===== src/rtl/fft_result_drain.sv =====
// fft_result_drain: streams FFT result RAM words onto a write
// channel in bursts of 2^N beats through a small prefetch FIFO.
module fft_result_drain #(
  parameter int N     = 4,
  parameter int DEPTH = 4
) (
  input  logic         clk,
  input  logic         n_Reset,
  input  logic         i_start,
  input  logic [11:0]  i_samp_number,
  output logic         o_ram_rd,
  output logic [11:0]  o_ram_addr,
  input  logic [31:0]  i_ram_data,
  output logic [31:0]  o_WDATA,
  output logic         o_WVALID,
  input  logic         i_WREADY,
  output logic [N-1:0] o_WBURST,
  output logic         o_WLAST,
  output logic         o_busy,
  output logic         o_done
);

  localparam int AW = $clog2(DEPTH);
  localparam int CW = AW + 1;
  localparam logic [CW-1:0] DEPTH_C = CW'(DEPTH);

  typedef enum logic [1:0] {
    IDLE,
    FETCH,
    FLUSH,
    DONE
  } state_e;

  state_e        state_q, state_d;
  logic [11:0]   samp_q, samp_d;
  logic [11:0]   addr_q, addr_d;
  logic [11:0]   xfer_q, xfer_d;
  logic          pend_q, pend_d;
  logic [N-1:0]  burst_q, burst_d;
  logic [31:0]   mem_q [DEPTH];
  logic [AW-1:0] wptr_q, rptr_q;
  logic [CW-1:0] cnt_q;
  logic [CW-1:0] occ;
  logic          valid, fire, rd;
  logic          last_word, last;

  assign valid     = cnt_q != '0;
  assign fire      = valid & i_WREADY;
  // in-flight read counts as occupied so the FIFO can never overflow
  assign occ       = cnt_q + CW'(pend_q);
  assign rd        = (state_q == FETCH) && (occ < DEPTH_C);
  assign last_word = xfer_q == samp_q - 12'd1;
  assign last      = valid & ((&burst_q) | last_word);

  assign o_ram_rd   = rd;
  assign o_ram_addr = addr_q;
  assign o_WDATA    = valid ? mem_q[rptr_q] : '0;
  assign o_WVALID   = valid;
  assign o_WBURST   = burst_q;
  assign o_WLAST    = last;
  assign o_busy     = state_q != IDLE;
  assign o_done     = state_q == DONE;

  always_comb begin
    state_d = state_q;
    samp_d  = samp_q;
    addr_d  = addr_q;
    xfer_d  = xfer_q;
    burst_d = burst_q;
    pend_d  = rd;
    if (fire) begin
      xfer_d  = xfer_q + 12'd1;
      burst_d = last ? '0 : burst_q + N'(1);
    end
    unique case (state_q)
      IDLE: begin
        if (i_start) begin
          samp_d  = i_samp_number;
          addr_d  = '0;
          pend_d  = 1'b0;
          xfer_d  = '0;
          burst_d = '0;
          state_d = (i_samp_number == '0) ? DONE : FETCH;
        end
      end
      FETCH: begin
        if (rd) begin
          addr_d = addr_q + 12'd1;
          if (addr_q == samp_q - 12'd1) state_d = FLUSH;
        end
      end
      FLUSH: begin
        if (fire && last_word) state_d = DONE;
      end
      DONE:    state_d = IDLE;
      default: state_d = IDLE;
    endcase
  end

  always_ff @(posedge clk or negedge n_Reset) begin
    if (!n_Reset) begin
      state_q <= IDLE;
      samp_q  <= '0;
      addr_q  <= '0;
      xfer_q  <= '0;
      burst_q <= '0;
      pend_q  <= 1'b0;
    end else begin
      state_q <= state_d;
      samp_q  <= samp_d;
      addr_q  <= addr_d;
      xfer_q  <= xfer_d;
      burst_q <= burst_d;
      pend_q  <= pend_d;
    end
  end

  always_ff @(posedge clk or negedge n_Reset) begin
    if (!n_Reset) begin
      wptr_q <= '0;
      rptr_q <= '0;
      cnt_q  <= '0;
    end else begin
      if (pend_q) wptr_q <= wptr_q + AW'(1);
      if (fire)   rptr_q <= rptr_q + AW'(1);
      cnt_q <= cnt_q + CW'(pend_q) - CW'(fire);
    end
  end

  // storage needs no reset: o_WDATA is masked while empty
  always_ff @(posedge clk) begin
    if (pend_q) mem_q[wptr_q] <= i_ram_data;
  end

endmodule


===== config.mk =====
export PLATFORM = asap7
export DESIGN_NAME = fft_result_drain
export DESIGN_NICKNAME = d
export VERILOG_FILES = /design/src/rtl/fft_result_drain.sv
export SDC_FILE = /design/constraint.sdc
export NUM_CORES = 1
export LEC_CHECK = 0
export ABC_CLOCK_PERIOD_IN_PS = 680
export BUFFER_PORTS_ARGS = -buffer_cell BUFx2_ASAP7_75t_R
export CORE_MARGIN = 0.75
export CORE_UTILIZATION = 61
export CORNER = WC
export CTS_BUF_LIST = BUFx2_ASAP7_75t_R
export DETAILED_ROUTE_END_ITERATION = 12
export MAX_ROUTING_LAYER = M5
export PLACE_DENSITY = 0.82
export SYNTH_ARGS = -nofsm -noshare
export SYNTH_HDL_FRONTEND = slang
export SYNTH_SLANG_ARGS = --single-unit

===== constraint.sdc =====
# times in ps, capacitances in fF
create_clock -name clk -period 680 [get_ports clk]
set_clock_uncertainty 5 [all_clocks]
set_input_delay 102 -clock clk [delete_from_list [all_inputs] [get_ports clk]]
set_output_delay 102 -clock clk [all_outputs]
set_load 3 [all_outputs]

; Word-level counts from Yosys, hierarchy flattened
; Memories as Yosys holds them, arrays and structs flattened.
; Cells that the tools add are included.
[word_totals]
n_memories = 1
out_inout_bits = 53
ram_bits = 128
input_bits = 48
elab_cells = 63
reg_bits = 50
[mem_list]
columns = memory, words, width, rd, rd_ports_with_merged_regs, wr, line_no
row1 = mem_q, 4, 32, 1, 0, 1, 40  ; logic [31:0] mem_q [DEPTH];
[classes]
order_cmp = 1
addsub = 8
n_eq_ne = 9
n_mux = 21
n_reduce_logical = 11
bitwise_logic = 3
[ops]
columns = op, count
row1 = 12-bit two-way mux, 5
row2 = 32-bit two-way mux, 1
row3 = 12-bit by 1-bit adder with 12-bit output (second input constant), 2
row4 = 12-bit equality test, 2
row5 = 12-bit one-hot mux with 2 select lines, 1
row6 = 4-bit two-way mux, 4
row7 = 12-bit zero test, 1
row8 = 12-bit by 1-bit subtractor with 12-bit output (second input constant), 1
row9 = 2-bit two-way mux, 5
row10 = 2-bit one-hot mux with 4 select lines, 1
row11 = 4-bit AND reduction, 2
row12 = 2-bit inequality test (second input constant), 3
row13 = 2-bit by 1-bit adder with 2-bit output (second input constant), 2
row14 = 4-bit by 1-bit adder with 4-bit output (second input constant), 1
row15 = 2-bit equality test (second input constant), 2
row16 = 1-bit two-way mux, 4
row17 = 2-bit nonzero test, 2
row18 = 3-bit by 1-bit adder with 3-bit output, 1
row19 = 3-bit less-than comparator (second input constant), 1
row20 = 3-bit AND reduction, 1
row21 = 3-bit nonzero test, 1
row22 = 3-bit by 1-bit subtractor with 3-bit output, 1
row23 = 1-bit AND, 2
row24 = 2-bit by 1-bit equality test with 1-bit output (second input constant), 1
row25 = 5 further kinds, 6

; Longest topological paths before layout
; Gate-level depths: netlist (run 1).
[logic_depth]
ltp_word = 8
mapped_depth = 9
mapped_depth_nobuf = 7

; Worst setup path before layout (run 1)
; Ideal clock, no wire load.
[synth_path]
path_type = flip-flop to output port
startpoint = register samp_q[2]
endpoint = output o_WLAST
path_stages_with_launch = 9
arrival_ps = 505.0
n_path_buf = 1
required_ps = 573.0
slack_ps = 68.0
cell_sequence = DFFASRHQNx1 > AND4x2 > BUFx6f > NAND2x1 > AO33x2 > OR5x1 > OR5x1 > AO21x1 > INVx1
[synth_via]
elab_chain_len = 4
[synth_lines]
columns = element, line_no
row1 = from (decl), 35  ; logic [11:0] samp_q, samp_d;
row2 = from (signal assigned), 110  ; samp_q <= samp_d;
row3 = 12-bit by 1-bit subtractor with 12-bit output, 52  ; assign last_word = xfer_q == samp_q - 12'd1;
row4 = 12-bit equality test, 52
row5 = 1-bit OR, 53  ; assign last = valid & ((&burst_q) | last_word);
row6 = 1-bit AND, 53
row7 = to (decl), 18  ; output logic o_WLAST,
; No other way between the ends.

; Worst setup path after layout (run 1)
; Same ends and word-level chain as after synthesis.

==> flow_metrics.py, run 1 <==
metrics = {
    "pwr": {
        "power_uw": 1390,
        "switchingPower_uw": 539,
        "cellPowerDensity_nw_per_um2": 9310,
        "leakagePower_uw": 1.56,
        "pwr-share-comb": 0.535,
        "p_seq_frac": 0.379,
        "switching_share": 0.387,
        "ir_worst_vdd_mv": 3.60,
        "p_int_uw": 851,
        "pwr-share-clk": 0.086,
    },
    "drt": {
        "drtIter0Drc": 174,
        "wl_m2_um": 915,
        "drc": 0,
        "vias": 9049,
        "viasPerCell": 6.82,
        "ant_nets": 0,
        "dr.pass1.iters": 4,
        "wl_um": 2340,
        "wl_m4_um": 199,
        "wl_per_cell_um": 1.76,
        "routed-wl-m3_um": 1160,
    },
    "global_routing": {
        "grt_overflow": 0,
        "grt_pass1_vias": 8355,
        "grt_max_degree": 81,
        "grt_pass1_wl_um": 3810,
        "track_usage": 0.143,
    },
    "timing": {
        "hold_violations": 0,
        "holdWs_ps": 7.55,
        "period_share": 1.10,
        "worst_pin_slew_ps": 240,
        "min_period_ps": 747,
        "rsz0062_at_grt": "yes",
        "finalSetupViolations": 1,
        "slew_headroom": 0.249,
        "fin_ws_ps": -67.3,
        "slew_violations": 0,
        "max_freq_mhz": 1340,
    },
    "finish": {
        "insertedDiodeCount": 0,
        "nNetsFinal": 1257,
        "area_growth_pct": 14.3,
        "drive_gt1_frac": 0.349,
    },
    "synth": {
        "synthCells": 1006,
        "yosysMostFrequentCell": "AO21x1",
        "ys_top_cells_by_count": "AO21x1, NOR2x1, DFFHQNx1",
        "yosysTopAreaCellShare": 0.285,
        "seq_area_frac_synth": 0.430,
        "synthTopCellsByArea": "DFFHQNx1, DFFASRHQNx1, AO21x1",
        "synthArstFlopShare": 0.281,
        "ys_ff_latch": 178,
        "synth_flop_cell": "DFFHQNx1",
        "synth-warning-count": 1,
        "synthesis.area_um2": 131,
        "yosys.area.top_type": "DFFHQNx1",
        "synth.avg_cell_area_um2": 0.130,
        "synth_cell_types": 32,
    },
    "clock_tree": {
        "clock-sinks": 178,
        "cts_tree": "done",
        "cts_buffer_depth": 2,
        "insertion_delay_ps": 136,
        "cts_buffers": 17,
        "h-tree-depth": 4,
        "clk_pin_slew_worst_paths_ps": 79,
        "root_buffer": "BUFx2",
    },
    "status": {
        "status": "complete, but fails checks",
        "violations": "setup timing",
    },
    "min_path": {
        "hp-start": "i_start",
        "hold_class": "in2reg",
        "hold_depth": 5,
        "hold_end": "state_q[1]",
    },
    "worst_setup_path": {
        "worstReg2RegStart": "cnt_q[2]",
        "reg2reg_depth": 7,
        "slowest_stage": "DFFASRHQNx1",
        "path_cells": "BUFx3 -> BUFx4f -> XOR2x2 -> OA21x2 -> AO31x2 -> OR5x1 -> OR5x1 -> AO21x1 -> INVx1 -> BUFx3",
        "startpoint": "samp_q[2]",
        "crit_arrival_ps": 640,
        "worst-path-stages": 10,
        "cp-start-kind": "flop",
        "end_kind": "output port",
        "cpPeakStageDelay_ps": 109,
        "worstPathMaxFanout": 4,
        "worstPathRequired_ps": 573,
        "path_buf_inv": 4,
        "critPathKind": "reg2out",
        "rrSetupSlack_ps": 100,
        "cp_top_family": "simple AND/OR/NAND/NOR gates",
        "reg2reg_to": "xfer_q[9]",
    },
    "place": {
        "place_hpwl_um": 1540,
        "placement.io_buffers": 100,
        "place_congestion": 0.608,
        "place_ws_ps": 47.2,
    },
    "floorplanning": {
        "fp.dieW_um": 16.1,
        "die_area_um2": 260,
        "ios": 101,
        "initial_core_util": 0.627,
        "rows": 53,
        "die_h_um": 16.1,
        "core_um2": 209,
    },
    "flow_run": {
        "cap_violations": 0,
    },
}
[power by group through the flow]
stage | Combinational [uW] | Clock [uW] | Sequential (uW)
finish | 744 | 120 | 527
global placement | 725 | 0 | 536
floorplan | 629 | 0 | 526
detailed placement | 730 | 0 | 538
CTS | 740 | 121 | 528
global route | 783 | 129 | 534
[how the worst max path moves through the flow]
stage | to
floorplan | o_WLAST
global placement | o_WLAST
detailed placement | o_WLAST
CTS | o_WLAST
global route | o_WLAST
finish | o_WLAST
[area by class of cell]
| type | instances | area [um2] |
|---|---|---|
| Multi-Input combinational cell | 657 | 64.9 |
| Fill cell | 1071 | 59.3 |
| Sequential cell | 178 | 56.3 |
| Timing Repair Buffer | 203 | 15.1 |
| Inverter | 102 | 4.49 |
| Tap cell | 106 | 3.09 |
| Tie cell | 50 | 2.19 |
| Clock inverter | 13 | 2.04 |
| Clock buffer | 18 | 1.31 |
[logic make-up after synthesis]
| family | share of synthesized area |
|---|---|
| other | 0.000335 |
| flip-flops | 0.430 |
| AND/OR/NAND/NOR | 0.222 |
| AO/OA/AOI/OAI | 0.225 |
| XOR/XNOR | 0.0491 |
| buffers and inverters | 0.0732 |
[layout by cell type, fill, tap and decap left out, types with 3 or more instances in the layout]
master and count:
OAI21x1 9, INVx4 3, DFFASRHQNx1 50, OR2x2 10
OR4x1 10, OA211x2 67, BUFx3 10, OA22x2 3
INVx1 100, XOR2x2 14, NOR2x1 146, XNOR2x2 26
TIEHIx1 50, OA21x2 48, OR5x1 8, AND2x2 13
DFFHQNx1 128, CKINVDCx5p33 3, INVx2 4, AND3x1 26
OR3x1 19, BUFx2 208, AO21x1 151, NAND2x1 83
AOI21x1 7, AND3x2 4
[registers in the layout, summed over array words and instances (netlist names), 3 cells and up]
register    count
o_WBURST        4
samp_q         12
mem_q         128
xfer_q         12
o_ram_addr     12
cnt_q           3
[tightest hold or removal path, cell delays in order]
cell	delay (ps)
BUFx2	26
INVx1	16
NOR3x1	18
AOI21x1	14
NAND2x1	13
[routing by layer]
metal  track usage  part of all wire  vias to the layer above
M1               -                 -                     3688
M2           0.254              0.39                     4833
M3           0.227              0.49                      452
M4          0.0221             0.085                       76
M5          0.0304             0.029                        0
M6               -                 0                        0
M7               -                 0                        -
[stage by stage]
| stage | area (um2) | cells | setup TNS [ps] | utilization |
|---|---|---|---|---|
| 5_1_grt | 149 | 1327 | -407 | 0.716 |
| 6_report | 149 | 1327 | -67.3 | 0.716 |
| 3_3_place_gp | 140 | 1216 | 0 | 0.671 |
| 2_1_floorplan | 133 | 1055 | 0 | - |
| 4_1_cts | 148 | 1305 | -81.8 | 0.708 |
| 3_5_place_dp | 140 | 1216 | 0 | 0.671 |
[what timing repair did]
item                                    CTS  global route
gates resized for setup                   9             1
endpoints found under the setup margin    9            18
pin swaps                                 7             4
setup buffers                             9             4
hold endpoints to repair                166            41
hold buffers                             49            18
(Power assumes the default switching activity.)
==> run 2: changes to the inputs <==
--- a/config.mk
+++ b/config.mk
@@ -7,8 +7,10 @@
 export LEC_CHECK = 0
 export ABC_CLOCK_PERIOD_IN_PS = 680
 export BUFFER_PORTS_ARGS = -buffer_cell BUFx2_ASAP7_75t_R
+export CELL_PAD_IN_SITES_DETAIL_PLACEMENT = 1
+export CELL_PAD_IN_SITES_GLOBAL_PLACEMENT = 1
 export CORE_MARGIN = 0.75
-export CORE_UTILIZATION = 61
+export CORE_UTILIZATION = 49
 export CORNER = WC
 export CTS_BUF_LIST = BUFx2_ASAP7_75t_R
 export DETAILED_ROUTE_END_ITERATION = 12
==> run 2 against run 1 <==
The flow still finishes with violations (setup timing). Via count rose by 3.0%. Core utilization fell by 14 points. Non-clock buffer count rose by 24. Final cell count rose by 3.0%. Global-route usage fell by 1.1 points. Critical path type unchanged. Critical endpoint unchanged. Largest power group unchanged.
==> flow_metrics.py, run 2 (synthesis results as in run 1) <==
metrics = {
    "finish": {
        "layout_common_cells": "BUFx2, AO21x1, NOR2x1",
        "top_register": "mem_q",
        "largest_register_ffs": 128,
        "nNetsFinal": 1282,
        "seqCellArea_um2": 56.3,
        "fillCellCount": 1954,
        "final_area_um2": 153,
        "area_growth_pct": 17.1,
        "final_core_util": 0.580,
        "final_common_cell": "BUFx2",
        "drive_gt1_frac": 0.362,
        "multi_input_area_um2": 65.1,
        "insertedDiodeCount": 0,
    },
    "pwr": {
        "pwr-share-comb": 0.530,
        "p_seq_frac": 0.371,
        "pwr-share-clk": 0.099,
        "leakagePower_uw": 1.60,
        "switchingPower_uw": 561,
        "power_uw": 1420,
        "cellPowerDensity_nw_per_um2": 9290,
        "ir_worst_vdd_mv": 4.11,
        "p_int_uw": 859,
        "switching_share": 0.395,
    },
    "worst_setup_path": {
        "path_cells": "BUFx3 -> XOR2x2 -> OR3x1 -> AO31x2 -> OR5x1 -> OR5x1 -> AO21x1 -> INVx1 -> BUFx3",
        "worstPathMaxFanout": 4,
        "reg2reg_depth": 7,
        "cpPeakStageDelay_ps": 126,
        "slowest_stage": "DFFASRHQNx1",
        "crit_arrival_ps": 650,
        "worstReg2RegStart": "cnt_q[2]",
        "cp-start-kind": "flop",
        "worstPathRequired_ps": 573,
        "critPathKind": "reg2out",
        "reg2reg_to": "xfer_q[9]",
        "end_kind": "output port",
        "rrSetupSlack_ps": 100,
    },
    "clock_tree": {
        "clock-sinks": 178,
        "cts_buffers": 17,
        "clk_pin_slew_worst_paths_ps": 96,
        "cts_buffer_depth": 2,
        "h-tree-depth": 4,
        "cts_tree": "done",
        "insertion_delay_ps": 143,
        "root_buffer": "BUFx2",
    },
    "timing": {
        "slew_headroom": 0.176,
        "hold_violations": 0,
        "rsz0062_at_grt": "yes",
        "slew_violations": 0,
        "max_freq_mhz": 1320,
        "setup_tns_ps": -77.1,
        "finalSetupViolations": 1,
        "period_share": 1.11,
        "worst_pin_slew_ps": 264,
        "min_period_ps": 757,
        "fin_ws_ps": -77.1,
        "holdWs_ps": 10.5,
    },
    "floorplanning": {
        "die_area_um2": 318,
        "rows": 60,
        "initial_core_util": 0.495,
        "fp.dieW_um": 17.8,
        "core_um2": 264,
        "die_h_um": 17.8,
        "ios": 101,
    },
    "drt": {
        "drtIter0Drc": 170,
        "viasPerCell": 6.82,
        "dr.pass1.iters": 4,
        "wl_per_cell_um": 1.99,
        "vias": 9317,
        "wl_um": 2720,
        "drc": 0,
        "ant_nets": 0,
    },
    "global_routing": {
        "grt_pass1_vias": 8859,
        "grt_max_degree": 85,
        "track_usage": 0.132,
        "grt_pass1_wl_um": 4270,
        "grt_overflow": 0,
    },
    "status": {
        "violations": "setup timing",
        "status": "complete, but fails checks",
    },
    "place": {
        "dpl_cell_area_um2": 140,
        "placement.io_buffers": 100,
        "place_hpwl_um": 1700,
        "place_congestion": 0.624,
    },
    "min_path": {
        "hold_class": "in2async",
    },
    "flow_run": {
        "cap_violations": 0,
    },
}
-- run 2: changes by cell type in the layout (fill, tap and decap cells not counted), moves of 2 or more --
cell and delta:
INVx5 +3, BUFx3 -3, BUFx6f +2, INVx3 -2, INVx4 -2, CKINVDCx5p33 -2
CKINVDCx8 +5, BUFx2 +24
-- run 2: worst max path at each step --
stage,endpoint,slack (ps),startpoint,cells after the start
after CTS,o_WLAST,-79,samp_q[2],10
final,o_WLAST,-77,samp_q[1],9
after detailed placement,o_WLAST,37,samp_q[0],8
after global placement,o_WLAST,42,samp_q[0],8
after floorplan,o_WLAST,68,samp_q[2],8
after global routing,o_WLAST,-109,samp_q[1],9
-- run 2: stage by stage --
step | setup WS, ps | cells
final | -77.1 | 1367
after global placement | 41.8 | 1227
after CTS | -78.5 | 1330
after global routing | -109 | 1367
after floorplan | 68.0 | 1055
after detailed placement | 36.9 | 1227
-- run 2: area by class of cell --
class	count	share of cell area
sequential	178	0.368
timing repair buffer	227	0.111
clock buffer	17	0.00809
clock inverter	15	0.0219
inverter	102	0.0294
multi-input combinational	658	0.425
tap	120	0.0229
tie	50	0.0143
-- run 2: power groups by stage --
stage | combinational (uW) | sequential, uW | clock, uW
global placement | 732 | 537 | 0
CTS | 752 | 528 | 143
floorplan | 629 | 526 | 0
detailed placement | 739 | 539 | 0
finish | 754 | 528 | 141
global route | 795 | 537 | 151
-- run 2: critical path, delay by kind of cell, from the launching register on --
family | cells | cell delay (ps)
flops | 1 | 126
compound gates | 2 | 69
simple gates | 3 | 192
buf+inv | 3 | 88
xor+xnor | 1 | 41
-- run 2: timing repair --
action,in CTS,in global routing
resized for setup,8,2
endpoints found under the hold margin,170,99
setup buffers,15,2
hold buffers,55,35
pin swaps,6,0
cloned,1,0
setup endpoints to repair,7,23
-- run 2: layer usage --
layer / routed length (um) / share of wire / GRT usage
M5: 51 / 0.019 / 0.0190
M7: 0 / 0 / -
M2: 1100 / 0.40 / 0.233
M4: 174 / 0.064 / 0.0237
M3: 1390 / 0.51 / 0.217
M6: 0 / 0 / -
==> run 3: changes to the inputs <==
--- a/config.mk
+++ b/config.mk
@@ -16,6 +16,7 @@
 export DETAILED_ROUTE_END_ITERATION = 12
 export MAX_ROUTING_LAYER = M5
 export PLACE_DENSITY = 0.82
+export REMOVE_ABC_BUFFERS = 1
 export SYNTH_ARGS = -nofsm -noshare
 export SYNTH_HDL_FRONTEND = slang
 export SYNTH_SLANG_ARGS = --single-unit
==> run 3 against run 2 <==
The run still ends with setup timing unresolved. Sequential cell count did not move. Count of clock-buffer cells in the layout unchanged. Sequential share of layout area fell by 0.38 points. Critical path depth stayed put. Cell area up 1.0%. Die area unchanged. Critical path type unchanged. Highest routed layer unchanged.
==> flow_metrics.py, run 3 (synthesis results as in run 1) <==
metrics = {
    "pwr": {
        "cellPowerDensity_nw_per_um2": 9230,
        "ir_worst_vdd_mv": 4.64,
        "leakagePower_uw": 1.62,
        "power_uw": 1430,
    },
    "drt": {
        "ant_nets": 0,
        "wl_per_cell_um": 2.04,
        "viasPerCell": 6.82,
        "drtIter0Drc": 182,
        "wl_um": 2820,
        "vias": 9432,
        "routed-wl-m3_um": 1440,
        "dr.pass1.iters": 4,
        "wl_m4_um": 186,
        "drc": 0,
        "wl_m2_um": 1130,
    },
    "finish": {
        "top_register": "mem_q",
        "layout_common_cells": "BUFx2, AO21x1, NOR2x1",
        "area_growth_pct": 18.3,
        "fillCellCount": 1963,
        "nNetsFinal": 1298,
        "largest_register_ffs": 128,
        "insertedDiodeCount": 0,
        "final_common_cell": "BUFx2",
        "drive_gt1_frac": 0.371,
    },
    "worst_setup_path": {
        "path_cells": "BUFx3 -> AND3x1 -> XNOR2x2 -> XNOR2x2 -> OR5x1 -> OR5x1 -> AO21x1 -> INVx1 -> BUFx3",
        "slowest_stage": "DFFASRHQNx1",
        "end_kind": "output port",
        "critPathKind": "reg2out",
        "cp_top_family": "simple AND/OR/NAND/NOR gates",
        "path_buf_inv": 3,
        "crit_arrival_ps": 661,
        "cp-start-kind": "flop",
        "worstPathMaxFanout": 4,
        "cpPeakStageDelay_ps": 109,
        "worstPathRequired_ps": 573,
    },
    "floorplanning": {
        "initial_core_util": 0.495,
        "die_area_um2": 318,
        "die_h_um": 17.8,
        "ios": 101,
        "core_um2": 264,
        "fp.dieW_um": 17.8,
        "rows": 60,
    },
    "global_routing": {
        "grt_max_degree": 82,
        "grt_pass1_vias": 9088,
        "track_usage": 0.138,
        "grt_overflow": 0,
        "grt_pass1_wl_um": 4440,
    },
    "timing": {
        "holdWs_ps": 6.40,
        "max_freq_mhz": 1300,
        "worst_pin_slew_ps": 246,
        "min_period_ps": 768,
        "slew_violations": 0,
        "finalSetupViolations": 1,
        "fin_ws_ps": -87.6,
        "period_share": 1.13,
        "hold_violations": 0,
        "slew_headroom": 0.232,
        "setup_tns_ps": -87.6,
        "rsz0062_at_grt": "yes",
    },
    "flow_run": {
        "cap_violations": 0,
    },
    "clock_tree": {
        "cts_buffers": 17,
        "cts_buffer_depth": 2,
        "root_buffer": "BUFx2",
        "cts_tree": "done",
        "h-tree-depth": 4,
        "insertion_delay_ps": 142,
        "clock-sinks": 178,
        "clk_pin_slew_worst_paths_ps": 85,
    },
    "min_path": {
        "hold_class": "in2async",
    },
    "place": {
        "place_congestion": 0.620,
        "placement.io_buffers": 100,
        "place_hpwl_um": 1700,
    },
    "status": {
        "status": "complete, but fails checks",
        "violations": "setup timing",
    },
}
run 3: cell types whose count changed in the layout (fill, tap and decap cells not counted), sizes merged:
cell	change
CKINVDC	+2
BUF	+17
AND4	-1
INV	-2
run 3: power breakdown:
group          switching, uW  internal [uW]  total, uW
logic                    368            388        757
clock network            104           37.9        142
registers               92.9            435        529
run 3: final timing paths:
| kind | startpoint | to | slack (ps) | depth (start not counted) |
|---|---|---|---|---|
| max reg2reg | cnt_q[2] | xfer_q[9] | 102 | 7 |
| max in group asynchronous | n_Reset | xfer_q[6] | 507 | 4 |
| min | n_Reset | o_WBURST[3] | 6 | 3 |
| max | samp_q[1] | o_WLAST | -88 | 9 |
| min reg2reg | mem_q[3][0] | mem_q[3][0] | 94 | 2 |
| min in group clk | i_WREADY | cnt_q[2] | 21 | 4 |
run 3: final cells by class:
cell class                      instances  area (um2)  area share
Tap cell                              120        3.50      0.0226
Sequential cell                       178        56.3       0.364
Clock inverter                         15        3.83      0.0248
Multi-Input combinational cell        657        65.0       0.420
Clock buffer                           17        1.24     0.00801
Timing Repair Buffer                  244        18.2       0.118
Inverter                              102        4.51      0.0291
Tie cell                               50        2.19      0.0141
run 3: worst reg2reg max path, stage by stage (launching register included):
cell and delay (ps):
DFFASRHQNx1 130, AND3x1 59, OR5x1 99, OR2x2 60, OR4x1 74, OR2x2 46
XOR2x2 50, AND2x2 28
run 3: repair_timing:
item,CTS,global route
gates cloned,0,0
hold endpoints to repair,169,45
hold buffers,87,14
setup buffers,18,4
setup endpoints to repair,2,24
resized for setup,9,4
pin swaps,6,0
run 3: metal layers:
metal | track usage | share of wire | up-vias
M5 | 0.0231 | 0.022 | 0
M4 | 0.0226 | 0.066 | 71
M6 | - | 0 | 0
M2 | 0.241 | 0.40 | 5206
M3 | 0.228 | 0.51 | 384
M7 | - | 0 | -
M1 | - | - | 3771
run 3: stage by stage:
step	worst slack (ps)	std cells	util	instance area (um2)
floorplan	-354	987	-	128
global route	-115	1383	0.586	155
detailed placement	49.2	1228	0.531	140
finish	-87.6	1383	0.586	155
global placement	52.2	1228	0.531	140
CTS	-76.7	1365	0.580	153
